[config.mk]
export PLATFORM = asap7
export DESIGN_NAME = led_frame_buffer
export DESIGN_NICKNAME = d
export VERILOG_FILES = /design/src/rtl/led_pkg.sv /design/src/rtl/led_frame_buffer.sv
export SDC_FILE = /design/constraint.sdc
export NUM_CORES = 1
export LEC_CHECK = 0
export BUFFER_PORTS_ARGS = -buffer_cell BUFx4_ASAP7_75t_R
export CAP_MARGIN = 20
export CORE_MARGIN = 0.5
export CORE_UTILIZATION = 41
export CORNER = BC
export DETAILED_ROUTE_END_ITERATION = 10
export SYNTH_ARGS = -nofsm -noshare
export SYNTH_HDL_FRONTEND = slang
export SYNTH_SLANG_ARGS = --single-unit
[constraint.sdc]
# times in ps, capacitances in fF
create_clock -name clk -period 250 [get_ports clk]
set_input_delay 25 -clock clk [delete_from_list [all_inputs] [get_ports clk]]
set_output_delay 25 -clock clk [all_outputs]
set_load 0.5 [all_outputs]
[src/rtl/led_pkg.sv]
// Shared definitions for the LED frame buffer: bus-transaction states and
// helpers that derive the buffer geometry from the LED chain parameters.
package led_pkg;

  typedef enum logic [1:0] {
    IDLE     = 2'd0,
    WAIT_PTR = 2'd1,
    XFER     = 2'd2
  } state_t;

  function automatic int calc_bytes(input int led_cnt, input int channels);
    return led_cnt * channels;
  endfunction

  function automatic int calc_frame_w(input int bytes);
    return bytes * 8;
  endfunction

  function automatic int calc_ptr_w(input int bytes);
    return $clog2(bytes);
  endfunction

  // The serializer shifts bit 8n first, so byte MSBs land on the low index.
  function automatic logic [7:0] bit_reverse8(input logic [7:0] b);
    logic [7:0] r;
    for (int i = 0; i < 8; i++) begin
      r[i] = b[7-i];
    end
    return r;
  endfunction

endpackage

[src/rtl/led_frame_buffer.sv]
// I2C-fed double-buffered LED frame store. Bytes written over the bus land in
// a shadow buffer; a STOP after any write copies the whole shadow into the
// active buffer that drives the serializer, deferred while it is busy.
module led_frame_buffer
  import led_pkg::*;
#(
  parameter int LED_CNT  = 3,
  parameter int CHANNELS = 3,
  parameter int WRAP     = 1,
  localparam int BYTES   = calc_bytes(LED_CNT, CHANNELS),
  localparam int FRAME_W = calc_frame_w(BYTES),
  localparam int PTR_W   = calc_ptr_w(BYTES)
) (
  input  logic               clk,
  input  logic               reset,
  input  logic               start,
  input  logic               stop,
  input  logic               ptr_valid,
  input  logic [7:0]         ptr,
  input  logic               wr_valid,
  input  logic [7:0]         wr_data,
  input  logic               rd_req,
  output logic [7:0]         rd_data,
  input  logic               tx_busy,
  output logic [FRAME_W-1:0] frame,
  output logic               frame_update,
  output logic               commit_pending,
  output logic               err
);

  localparam logic [PTR_W-1:0] LAST_PTR = PTR_W'(BYTES - 1);
  localparam logic [7:0]       BYTES_B  = 8'(BYTES);
  localparam bit               WRAP_EN  = (WRAP != 0);

  state_t           state_reg, state_next;
  logic [PTR_W-1:0] ptr_reg, ptr_next, ptr_adv;
  logic             sat_reg, sat_next, sat_adv;
  logic             dirty_reg, dirty_next;
  logic             pend_reg, pend_next;
  logic             err_reg, err_next;
  logic             update_reg, update_next;
  logic [7:0]       rd_data_reg, rd_data_next;
  logic             shadow_we;
  logic             copy_en;
  logic             stop_commit;

  logic [7:0] shadow_reg [BYTES];
  logic [7:0] active_reg [BYTES];

  // Pointer advance after a byte is consumed: wrap to 0, or park on the last
  // byte and mark the buffer exhausted.
  always_comb begin
    ptr_adv = ptr_reg + 1'b1;
    sat_adv = 1'b0;
    if (ptr_reg == LAST_PTR) begin
      ptr_adv = WRAP_EN ? '0 : ptr_reg;
      sat_adv = !WRAP_EN;
    end
  end

  // Transaction sequencing plus commit scheduling.
  always_comb begin
    state_next   = state_reg;
    ptr_next     = ptr_reg;
    sat_next     = sat_reg;
    dirty_next   = dirty_reg;
    pend_next    = pend_reg;
    err_next     = err_reg;
    update_next  = 1'b0;
    rd_data_next = rd_data_reg;
    shadow_we    = 1'b0;
    copy_en      = 1'b0;

    // Copy uses this cycle's shadow; a write on the same edge re-dirties below.
    stop_commit = stop && !start && dirty_reg;
    if ((stop_commit || pend_reg) && !tx_busy) begin
      copy_en     = 1'b1;
      update_next = 1'b1;
      pend_next   = 1'b0;
      dirty_next  = 1'b0;
    end else if (stop_commit) begin
      pend_next = 1'b1;
    end

    if (start) begin
      state_next = WAIT_PTR;
      err_next   = 1'b0;
      // A repeated START keeps dirty so the write half still commits at STOP.
      if (state_reg == IDLE) begin
        dirty_next = 1'b0;
      end
    end else if (stop) begin
      state_next = IDLE;
    end else begin
      case (state_reg)
        WAIT_PTR: begin
          if (ptr_valid) begin
            state_next = XFER;
            sat_next   = 1'b0;
            if (ptr < BYTES_B) begin
              ptr_next = ptr[PTR_W-1:0];
            end else begin
              ptr_next = '0;
              err_next = 1'b1;
            end
          end
        end
        XFER: begin
          if (wr_valid) begin
            if (sat_reg) begin
              err_next = 1'b1;
            end else begin
              shadow_we  = 1'b1;
              dirty_next = 1'b1;
              ptr_next   = ptr_adv;
              sat_next   = sat_adv;
            end
          end else if (rd_req) begin
            if (sat_reg) begin
              rd_data_next = 8'h00;
              err_next     = 1'b1;
            end else begin
              rd_data_next = shadow_reg[ptr_reg];
              ptr_next     = ptr_adv;
              sat_next     = sat_adv;
            end
          end
        end
        default: ;
      endcase
    end
  end

  // Control and status registers.
  always_ff @(posedge clk) begin
    if (reset) begin
      state_reg   <= IDLE;
      ptr_reg     <= '0;
      sat_reg     <= 1'b0;
      dirty_reg   <= 1'b0;
      pend_reg    <= 1'b0;
      err_reg     <= 1'b0;
      update_reg  <= 1'b0;
      rd_data_reg <= 8'h00;
    end else begin
      state_reg   <= state_next;
      ptr_reg     <= ptr_next;
      sat_reg     <= sat_next;
      dirty_reg   <= dirty_next;
      pend_reg    <= pend_next;
      err_reg     <= err_next;
      update_reg  <= update_next;
      rd_data_reg <= rd_data_next;
    end
  end

  // Shadow and active byte stores; active only moves on a commit.
  always_ff @(posedge clk) begin
    if (reset) begin
      for (int i = 0; i < BYTES; i++) begin
        shadow_reg[i] <= 8'h00;
        active_reg[i] <= 8'h00;
      end
    end else begin
      if (shadow_we) begin
        shadow_reg[ptr_reg] <= wr_data;
      end
      if (copy_en) begin
        for (int i = 0; i < BYTES; i++) begin
          active_reg[i] <= shadow_reg[i];
        end
      end
    end
  end

  genvar gi;
  generate
    for (gi = 0; gi < BYTES; gi++) begin : g_frame
      assign frame[8*gi +: 8] = bit_reverse8(active_reg[gi]);
    end
  endgenerate

  assign rd_data        = rd_data_reg;
  assign frame_update   = update_reg;
  assign commit_pending = pend_reg;
  assign err            = err_reg;

endmodule

Word level (Yosys, flattened, before mapping)

Memory sizes are Yosys's and may differ from the RTL's. A register that Yosys moved wholly into a read port is not among the register bits.
Index checks and enable logic that the tools add are counted.

Magnitude comparators: 1
Bitwise operators: 12
Muxes and demuxes: 58
Add/sub/neg operators: 1
Equal/unequal tests: 6
Reductions and logical operators: 19

Operators by type and width:

| kind                  | count |
|---|---|
| $mux W8               | 11 |
| $mux W4               | 9 |
| $mux W1               | 35 |
| $reduce_and A5 Y1     | 3 |
| $or A1 B1 Y1          | 9 |
| $lt A8 B4 Y1 const B  | 1 |
| $pmux W4 S2           | 1 |
| $reduce_or A8 Y1      | 1 |
| $reduce_bool A3 Y1    | 2 |
| $add A4 B1 Y4 const B | 1 |
| $eq A4 B4 Y1 const B  | 1 |
| $ne A2 B2 Y1 const B  | 2 |
| $pmux W1 S2           | 2 |
| $reduce_and A2 Y1     | 2 |
| $reduce_or A2 Y1      | 2 |
| $logic_and A1 B1 Y1   | 3 |
| $ne A3 B3 Y1 const B  | 1 |
| $not A1 Y1            | 3 |
| $reduce_or A3 Y1      | 1 |
| $eq A2 B1 Y1 const B  | 1 |
| $eq A2 B2 Y1 const B  | 1 |
| $logic_not A1 Y1      | 2 |
| $logic_not A2 Y1      | 1 |
| $reduce_bool A2 Y1    | 1 |
| $logic_or A1 B1 Y1    | 1 |

Output and inout bits: 83
Memories kept: 2
Memory bits (writable): 144
Register bits: 19

Memory list:

| memory     | depth | bits a word | rd ports | clocked after Yosys merged registers in | wr ports | RTL line               | text |
|---|---|---|---|---|---|---|---|
| active_reg | 9     | 8           | 9        | 0                                       | 9        | led_frame_buffer.sv:48 | `logic [7:0] active_reg [BYTES];` |
| shadow_reg | 9     | 8           | 10       | 1                                       | 9        | led_frame_buffer.sv:47 | `logic [7:0] shadow_reg [BYTES];` |

Longest topological paths before layout

Gate-level depths: netlist (run 1).

Depth after elaboration: 11
Gate-level depth with buffers: 9

Least setup slack after synthesis (run 1)

OpenSTA, ideal clock, no wires.

Path kind: reg-to-reg
Start point: reg state_reg[1]
End point: mem shadow_reg[0][5]
Data arrival time: 207.4 ps
Setup time: 7.1 ps
Buffers on the path: 2
Clock period less this slack: 214.5 ps
Data required time: 242.9 ps
Path slack: 35.5 ps
Stages on the path, launching flop included: 8
Cell sequence: DFFHQNx1 > INVx2 > AND5x2 > BUFx6f > AND5x2 > BUFx6f > NOR3x1 > AO21x2

RTL lines:

| item                   | RTL line                | text |
|---|---|---|
| from (decl)            | led_frame_buffer.sv:35  | `state_t state_reg, state_next;` |
| from (signal assigned) | led_frame_buffer.sv:146 | `state_reg <= state_next;` |
| to (decl)              | led_frame_buffer.sv:47  |  |

==> results.md, run 1 <==
- ANT nets after route: 0
- WP data required: between 300 and 400 ps
- Hold Crit Class: in -> reg
- Clock latency on the worst-skew pair: ~74 ps
- Storage cell area: about 65 sq um
- Yosys warnings: 1
- Slowest CP cell: DFFHQNx1
- Startpoint types: flip-flop
- CTS Sinks: around 220
- Htree depth: 1
- Placed cell count: around 1,300
- Leak: roughly 120 nW
- Post-Synthesis Net Count: roughly 1,100
- Die footprint: a little over 400 sq um
- Count of state elements after synthesis: approximately 220
- RSZ-0062 raised after global routing: no
- Slew margin rel.: ~46%
- Total global routing overflow: 0
- Synth Instances: roughly 1,100
- Layout Nets: roughly 1,200
- Min Tclk post-route: approximately 220 ps
- IO Pins: approximately 110
- Fmax: 4618 MHz
- Starting density of the core: between 40 and 50%
- Avg WL per Cell: approximately 2.4 um
- Share of layout cells above drive strength 1: 34.98%
- Post-synth cell types: 36
- Max Cap Viol: 0
- Clock-pin slew of the registers on the worst-case setup and hold paths: 12 ps
- Port-buffer cells: 106
- Clk buf depth: 3
- Starting DRC count in detailed routing: between 200 and 250
- Drt via density: 7.416
- Final WL: roughly 3300 um
- Root Buffer: BUFx4
- CTS Buf Count: 26
- Maximum vdd drop: 0.004752 V
- Avg Cell Area, Syn: 0.1341 sq um
- Crit path largest cell delay: approximately 64 ps
- Buffers & Inverters on Critical Path: 2
- First-pass GRT wire length: slightly below 5000 um
- Crit end category: flip-flop
- Max Slew Vio Count: 0
- Netlist Area Pre-Place: about 150 sq um
- Core footprint: 359.3 sq um
- Area grow syn2layout: 13.04%
- TritonCTS clock tree: done
- Critical path class: reg -> reg
- Largest net degree at the start of global routing: 81
- Tcrit/Tclk final: ~87%
- Via Count: just over 10,000
- DP HPWL: between 2000 and 2500 um
- DRT Pass-1 Iters: 4
- PD cells: around 15,000 nW/um^2
- DIE WIDTH: 20.07 um
- Placer Congestion: slightly below 0.6
- Post-Layout Cell Count: approximately 1,400
- Data arrival time of the worst path: approximately 280 ps
- Fillers: 1,789
- Die H: 20.07 um
- Crit path max-delay family: simple AND/OR/NAND/NOR gates
- Final hold vios: 0
- Async S/R FF share, synth: 0%
- Max FFs per register: approximately 130
- Worst Max-Slew Pin Slew: about 170 ps
- Area of the multi-input gates: approximately 71 sq um
- Crit path cell chain: INVx1 > AND2x2 > AND4x1 > BUFx3 > NOR3x1 > AO21x1
- Post-synthesis sequential area ratio: 43.40%
- DR DRC count: 0
- Antenna cells: 0
- Status: finished, final reports clean
- Global Route Usage Sum: under 10%
- # rows: 70
- Setup violators final: 0
- Crit-path max FO: 16
- Setup TNS: 0 ps
- Vias in the first global route: ~8,900
- Setup Skew: 5.727 ps
- Main synth FF type: DFFHQNx1
placed cells by master, fill, tap and decap left out, types with 3 or more instances in the layout:
cell type  count
AO22x1        11
INVx1        117
OR3x1         32
OAI21x1       14
OA21x2        34
BUFx4f         3
NAND3x1        3
NOR3x1        75
AO221x1        7
OR4x1          8
OR5x1          4
AOI211x1       5
BUFx2         54
AND3x1        13
NOR2x1        20
AND5x2         3
BUFx4        109
BUFx8         23
BUFx6f         9
AND4x1         6
AO21x1       132
DFFHQNx1     221
BUFx3         26
NAND2x1      123
OA211x2       94
AND2x2        54
OR2x2         10
worst min-delay path, stage by stage:
cell and delay, ps:
BUFx2 10, BUFx4 18, INVx1 14, NAND2x1 7, OA21x2 12
power breakdown:
part	total (mW)	leakage [nW]	switching, mW	internal (mW)
logic	0.122	77.7	0.0728	0.0488
clock network	1.09	5.20	0.477	0.614
registers	1.35	34.6	0.00382	1.34
total	2.56	117	0.553	2.01
stage by stage:
step	utilization [%]	hold slack [ps]	instance area [sq um]	setup slack (ps)	total power [mW]
6_report	46.93	2.406	168.6	33.48	2.560
5_1_grt	46.93	1.025	168.6	31.47	2.615
4_1_cts	46.89	0.08330	168.5	39.58	2.568
3_5_place_dp	44.35	34.66	159.3	34.39	1.497
3_3_place_gp	44.35	34.38	159.3	34.27	1.497
2_1_floorplan	-	28.58	149.2	35.49	1.474
final timing paths:
path | startpoint | endpoint | slack [ps] | cells past startpoint
worst min-delay path | wr_data[7] | shadow_reg[9][7] | 2 | 5
worst min register to register | shadow_reg[9][2] | shadow_reg[9][2] | 35 | 1
worst max register to register | ptr_reg[0] | shadow_reg[1][4] | 33 | 6
worst max-delay path | ptr_reg[0] | shadow_reg[1][4] | 33 | 6
per-layer routing:
metal / track usage, % / routed length, um
M2: 24.91 / 1422
M5: 1.919 / 100
M4: 2.060 / 249
M7: 0 / 0
M3: 18.15 / 1512
M6: 0 / 0
layout make-up:
type	count	area share, %
Multi-Input combinational cell	665	42.00
Sequential cell	222	38.40
Timing Repair Buffer	183	10.36
Clock buffer	43	3.692
Inverter	119	3.122
Tap cell	140	2.421
synthesized netlist by cell type (3+ instances only):
| cell type | count | area share, % |
|---|---|---|
| AND2x2 | 54 | 3.2 |
| AND3x1 | 13 | 0.76 |
| AND4x1 | 6 | 0.41 |
| AND5x2 | 3 | 0.59 |
| AO21x1 | 132 | 7.7 |
| AO221x1 | 7 | 0.68 |
| AO22x1 | 11 | 0.97 |
| AOI211x1 | 5 | 0.59 |
| BUFx2 | 82 | 4.0 |
| BUFx3 | 17 | 1.0 |
| BUFx4f | 3 | 0.23 |
| BUFx6f | 4 | 0.39 |
| DFFHQNx1 | 222 | 43 |
| INVx1 | 117 | 3.4 |
| NAND2x1 | 123 | 7.2 |
| NAND3x1 | 3 | 0.32 |
| NOR2x1 | 21 | 1.2 |
| NOR3x1 | 75 | 8.1 |
| OA211x2 | 94 | 7.4 |
| OA21x2 | 34 | 2.3 |
| OAI21x1 | 14 | 1.1 |
| OR2x2 | 10 | 0.59 |
| OR3x1 | 32 | 1.9 |
| OR4x1 | 8 | 0.55 |
| OR5x1 | 4 | 0.31 |
logic make-up after synthesis:
logic type / count (synthesis) / share of synthesized area [%]
AND/OR/NAND/NOR: 354 / 25.24
AO/OA/AOI/OAI: 311 / 22.20
buffers and inverters: 225 / 9.159
flip-flops: 222 / 43.40
repair_timing:
item / CTS / global route
hold buffers: 40 / 2
gates resized for setup: 0 / 0
endpoints found under the hold margin: 146 / 3
setup buffers: 0 / 0
Power figures use the tool's default switching activity.
==> run 2: changes to the inputs <==
Settings changed: ABC_CLOCK_PERIOD_IN_PS from default to 250, GPL_ROUTABILITY_DRIVEN from default to 1, RECOVER_POWER from default to 25.
==> run 2 against run 1 <==
Via count rose by 0.12%; register-to-register slack about the same; worst setup slack about the same; core utilization about the same; sequential power about the same; non-clock buffer count stayed put; critical path depth is the same; worst hold slack is the same; final area about the same; flip-flop and latch count stayed put; critical path type unchanged; largest cell class unchanged.
==> results.md, run 2 (same netlist as run 1, synthesis figures left out) <==
- Hold Slack: ~2.4 ps
- Critical path class: reg -> reg
- Fraction of power spent switching nets: approximately 22%
- RSZ-0062 raised after global routing: no
- Starting DRC count in detailed routing: roughly 230
- Die H: ~20 um
- Startpoint types: flip-flop
- Via Count: slightly above 10,000
- CTS Sinks: roughly 220
- Crit path cell chain: INVx1 > AND2x2 > AND4x1 > BUFx3 > NOR3x1 > AO21x1
- Share of layout cells above drive strength 1: between 30% and 40%
- Crit-path max FO: 16
- # rows: 70
- Htree depth: 1
- Final WL: roughly 3300 um
- CTS Buf Count: 26
- Total global routing overflow: 0
- Clock power share: between 40 and 50%
- Data arrival time of the worst path: between 200 and 300 ps
- DIE WIDTH: roughly 20 um
- Placer Congestion: between 0.5 and 0.6
- Setup Skew: ~5.7 ps
- Flop-to-flop setup slack: around 33 ps
- RR Startpoint: ptr_reg[0]
- Clock latency on the worst-skew pair: 74 ps
- ANT nets after route: 0
- Slowest CP cell: DFFHQNx1
- Global Route Usage Sum: about a tenth
- Setup TNS: 0 ps
- P_sw: around 0.55 mW
- Fin worst setup slack: around 33 ps
- Min Tclk post-route: approximately 220 ps
- Maximum vdd drop: about 0.0048 V
- First-pass GRT wire length: 4932 um
- Largest net degree at the start of global routing: 81
- Clk buf depth: 3
- WP data required: roughly 320 ps
- Pwr Total: 2.560 mW
- Buffers & Inverters on Critical Path: 2
- Setup violators final: 0
- Place WS: 34.39 ps
- IO Pins: ~110
- Combinational share of power: 4.8%
- Avg WL per Cell: 2.395 um
- Utilization after layout: between 40% and 50%
- HP Start: wr_data[7]
- Layout Nets: around 1,200
- Commonest non-fill, non-tap cell in the layout: DFFHQNx1
- Core footprint: around 360 sq um
- Vias in the first global route: 8,862
- Drt via density: ~7.4
- Port-buffer cells: between 100 and 150
- Fmax: 4618 MHz
- DRT Pass-1 Iters: 4
- Slew margin rel.: 45.66%
- Area grow syn2layout: 12.97%
- Starting density of the core: about 42%
- Crit path max-delay family: simple AND/OR/NAND/NOR gates
- Worst Max-Slew Pin Slew: 173.9 ps
- Final hold vios: 0
- Die footprint: approximately 400 sq um
- Max FFs per register: approximately 130
- Max Cap Viol: 0
- Status: finished, final reports clean
- Seq pwr share: 52.6%
- Clock-pin slew of the registers on the worst-case setup and hold paths: 12 ps
- DR DRC count: 0
- Leak: between 100 and 150 nW
- Root Buffer: BUFx4
- Max Slew Vio Count: 0
- TritonCTS clock tree: done
- PD cells: around 15,000 nW/um^2
- DP HPWL: approximately 2200 um
- Antenna cells: 0
- Tcrit/Tclk final: 86.61%
- Hold Crit Class: in -> reg
- Launch point of the worst path: ptr_reg[0]
- P_int: around 2.0 mW
- Crit path largest cell delay: roughly 64 ps
- Commonest cells after routing, fill and taps aside: DFFHQNx1 (221), AO21x1 (132), NAND2x1 (123)
- Crit end category: flip-flop
==> run 2: through the flow <==
stage	cell area (sq um)	std cells
after detailed placement	159.3	1287
final	168.5	1372
after CTS	168.5	1370
after floorplan	149.2	1112
after global routing	168.5	1372
after global placement	159.3	1287
==> run 2: path summary, 6_finish.rpt <==
path	end	cells after the start
hold / removal	shadow_reg[9][7]	5
setup / recovery	shadow_reg[1][4]	6
setup reg to reg	shadow_reg[1][4]	6
hold reg to reg	shadow_reg[9][2]	1
==> run 2: cell type report <==
class	count	area, sq um
clock buffers	43	6.226
fillers	1792	190.8
inverters	119	5.263
multi-input cells	665	70.82
flip-flops and latches	222	64.75
well taps	140	4.082
repair buffers	183	17.36
==> run 2: tightest hold or removal path, stage by stage <==
cell	delay, ps
BUFx2	10
BUFx4	18
INVx1	14
NAND2x1	7
OA21x2	12
==> run 2: repair_timing <==
| action | CTS | global route |
|---|---|---|
| hold buffers | 40 | 2 |
| setup buffers | 0 | 0 |
| gates resized for setup | 0 | 0 |
| setup endpoints to repair | 0 | 0 |
| endpoints found under the hold margin | 146 | 3 |
==> run 2: metal layers <==
layer	vias up	GRT usage [%]	wire length [um]
M7	-	0	0
M6	0	0	0
M5	0	1.919	100
M4	106	2.060	252
M3	501	18.15	1512
M2	5616	24.91	1421
M1	3964	-	-
==> run 2: power groups by stage <==
stage,Sequential (mW),Combinational [mW],Clock (mW)
after floorplan,1.39,0.0856,0
after global placement,1.39,0.107,0
after detailed placement,1.39,0.106,0
after CTS,1.35,0.121,1.10
after global routing,1.35,0.126,1.14
final,1.35,0.122,1.09
==> run 3: changes to the inputs <==
Settings changed: CORE_UTILIZATION 41 to 50, PLACE_DENSITY from default to 0.71.
==> run 3 against run 2 <==
Count of clock-buffer cells in the layout down 2; core utilization up 10 points; flip-flop and latch count unchanged; clock skew down 0.70 ps; critical path depth down 1; worst setup slack worse by 14 ps; clock power about the same; maximum frequency down 6.0%; global-route usage up 1.4 points; die area down 17%; critical path type unchanged; final cell count down 1.2%.
==> results.md, run 3 (same netlist as run 1, synthesis figures left out) <==
- Crit path cell chain: INVx2 > AND5x2 > AND5x2 > NOR3x1 > AO21x2
- Hold Crit Class: in -> reg
- RSZ-0062 raised after global routing: no
- Post-cts hold buffer count: 39
- Layout Nets: ~1,200
- Fillers: between 1,500 and 2,000
- Critical path class: reg -> reg
- IO Pins: about 110
- Root Buffer: BUFx4
- Post-Layout Cell Count: between 1,000 and 1,500
- Global Route Usage Sum: 10.97%
- Via Count: ~10,000
- Worst Max-Slew Pin Slew: roughly 200 ps
- Drt via density: between 7 and 8
- Slowest CP cell: AND5x2
- CP endpoint: shadow_reg[0][6]
- Leak: 116.9 nW
- Htree depth: 1
- Clk buf depth: 3
- Area grow syn2layout: 12.65%
- Maximum vdd drop: roughly 0.0063 V
- Pwr Total: between 2 and 3 mW
- ANT nets after route: 0
- Clock-pin slew of the registers on the worst-case setup and hold paths: approximately 13 ps
- Flop-to-flop setup slack: around 20 ps
- Max FFs per register: ~130
- Setup Skew: roughly 5.0 ps
- Largest net degree at the start of global routing: between 80 and 90
- Crit path largest cell delay: 56 ps
- Min Tclk post-route: 230.4 ps
- DIE WIDTH: 18.27 um
- Place WS: about 25 ps
- Starting DRC count in detailed routing: roughly 290
- Max Cap Viol: 0
- R2r endpoint: shadow_reg[0][6]
- Fmax: between 4000 and 5000 MHz
- Clock latency on the worst-skew pair: between 70 and 80 ps
- Final WL: 3075 um
- TritonCTS clock tree: done
- DR DRC count: 0
- Levels on crit path: 5
- Placer Congestion: about 0.56
- Commonest cells after routing, fill and taps aside: DFFHQNx1 (221), AO21x1 (132), NAND2x1 (123)
- DRT Pass-1 Iters: 6
- PD cells: around 15,000 nW/um^2
- Post-CTS Setup Bufs: 0
- Port-buffer cells: ~110
- Status: finished, final reports clean
- Avg WL per Cell: 2.268 um
- Setup violators final: 0
- Max Slew Vio Count: 0
- R2R depth: 5
- Fin worst setup slack: 19.63 ps
- Starting density of the core: 50.90%
- DP HPWL: roughly 2000 um
- Utilization after layout: a little under three fifths
- Slew margin rel.: a little under two fifths
- Share of layout cells above drive strength 1: between 30% and 40%
- Startpoint types: flip-flop
- First-pass GRT wire length: approximately 4700 um
- Tcrit/Tclk final: 92.15%
- CTS Buf Count: 26
- WP data required: about 320 ps
- Crit path max-delay family: simple AND/OR/NAND/NOR gates
- Total global routing overflow: 0
- CTS Sinks: approximately 220
- Final hold vios: 0
- Launch point of the worst path: state_reg[1]
- RR Startpoint: state_reg[1]
- Buffers & Inverters on Critical Path: 1
- Setup TNS: 0 ps
- Vias in the first global route: slightly above 9,000
- Resized cells post-CTS: 0
- Crit-path max FO: 16
- Most frequent CP cell: AND5x2
- Core footprint: between 200 and 300 sq um
- Crit end category: flip-flop
- Placed cell count: 1,274
- Antenna cells: 0
- Die H: roughly 18 um
- Commonest non-fill, non-tap cell in the layout: DFFHQNx1
- Data arrival time of the worst path: between 200 and 300 ps
- Die footprint: 333.8 sq um
- # rows: 63
run 3: cell count changes in the layout (fill, tap and decap cells not counted), moves of 3 or more:
cell,change
BUFx6f,-5
BUFx2,-10
BUFx3,+6
BUFx12,+3
BUFx4f,+3
run 3: through the flow:
step / hold WS, ps / cell area (sq um)
final: 2.468 / 168.0
after global routing: 0.1394 / 168.0
after CTS: 0.6441 / 168.1
after detailed placement: 34.75 / 158.8
after global placement: 34.36 / 158.8
after floorplan: 28.58 / 149.2
run 3: report_power, final:
part           internal, mW  leakage (nW)  total [mW]  switching [mW]
Combinational        0.0486          76.8       0.120          0.0717
Sequential             1.34          34.6        1.35         0.00333
Clock                 0.648          5.54        1.12           0.474
Total                  2.04           117        2.59           0.549
run 3: how the worst min path moves through the flow:
stage                            startpoint                 to  slack, ps  depth (start not counted)
after floorplan                  wr_data[7]   shadow_reg[0][7]         29                          1
after global placement    shadow_reg[10][0]  shadow_reg[10][0]         34                          1
after detailed placement  shadow_reg[10][3]  shadow_reg[10][3]         35                          1
after CTS                            ptr[3]          flip-flop        0.6                          5
after global routing                 ptr[3]          flip-flop        0.1                          5
final                                ptr[3]          flip-flop          2                          5
run 3: metal layers:
metal / global-route usage [%] / routed length [um]
M2: 27.33 / 1225
M7: 0 / 0
M6: 0 / 0
M5: 1.648 / 67
M3: 21.85 / 1480
M4: 2.533 / 302
run 3: worst min-delay path, delay by kind of cell:
family                 cells  cell delay, ps
AO/OA/AOI/OAI              1              13
buffers and inverters      3              36
AND/OR/NAND/NOR            1              11
run 3: final cells by class:
class / instances / area (sq um) / share of cell area [%]
clock buffers: 41 / 6.430 / 3.827
inverters: 119 / 5.263 / 3.133
clock inverters: 1 / 0.07290 / 0.04339
repair buffers: 182 / 17.01 / 10.13
multi-input cells: 665 / 70.82 / 42.15
well taps: 126 / 3.674 / 2.187
flip-flops and latches: 222 / 64.75 / 38.54
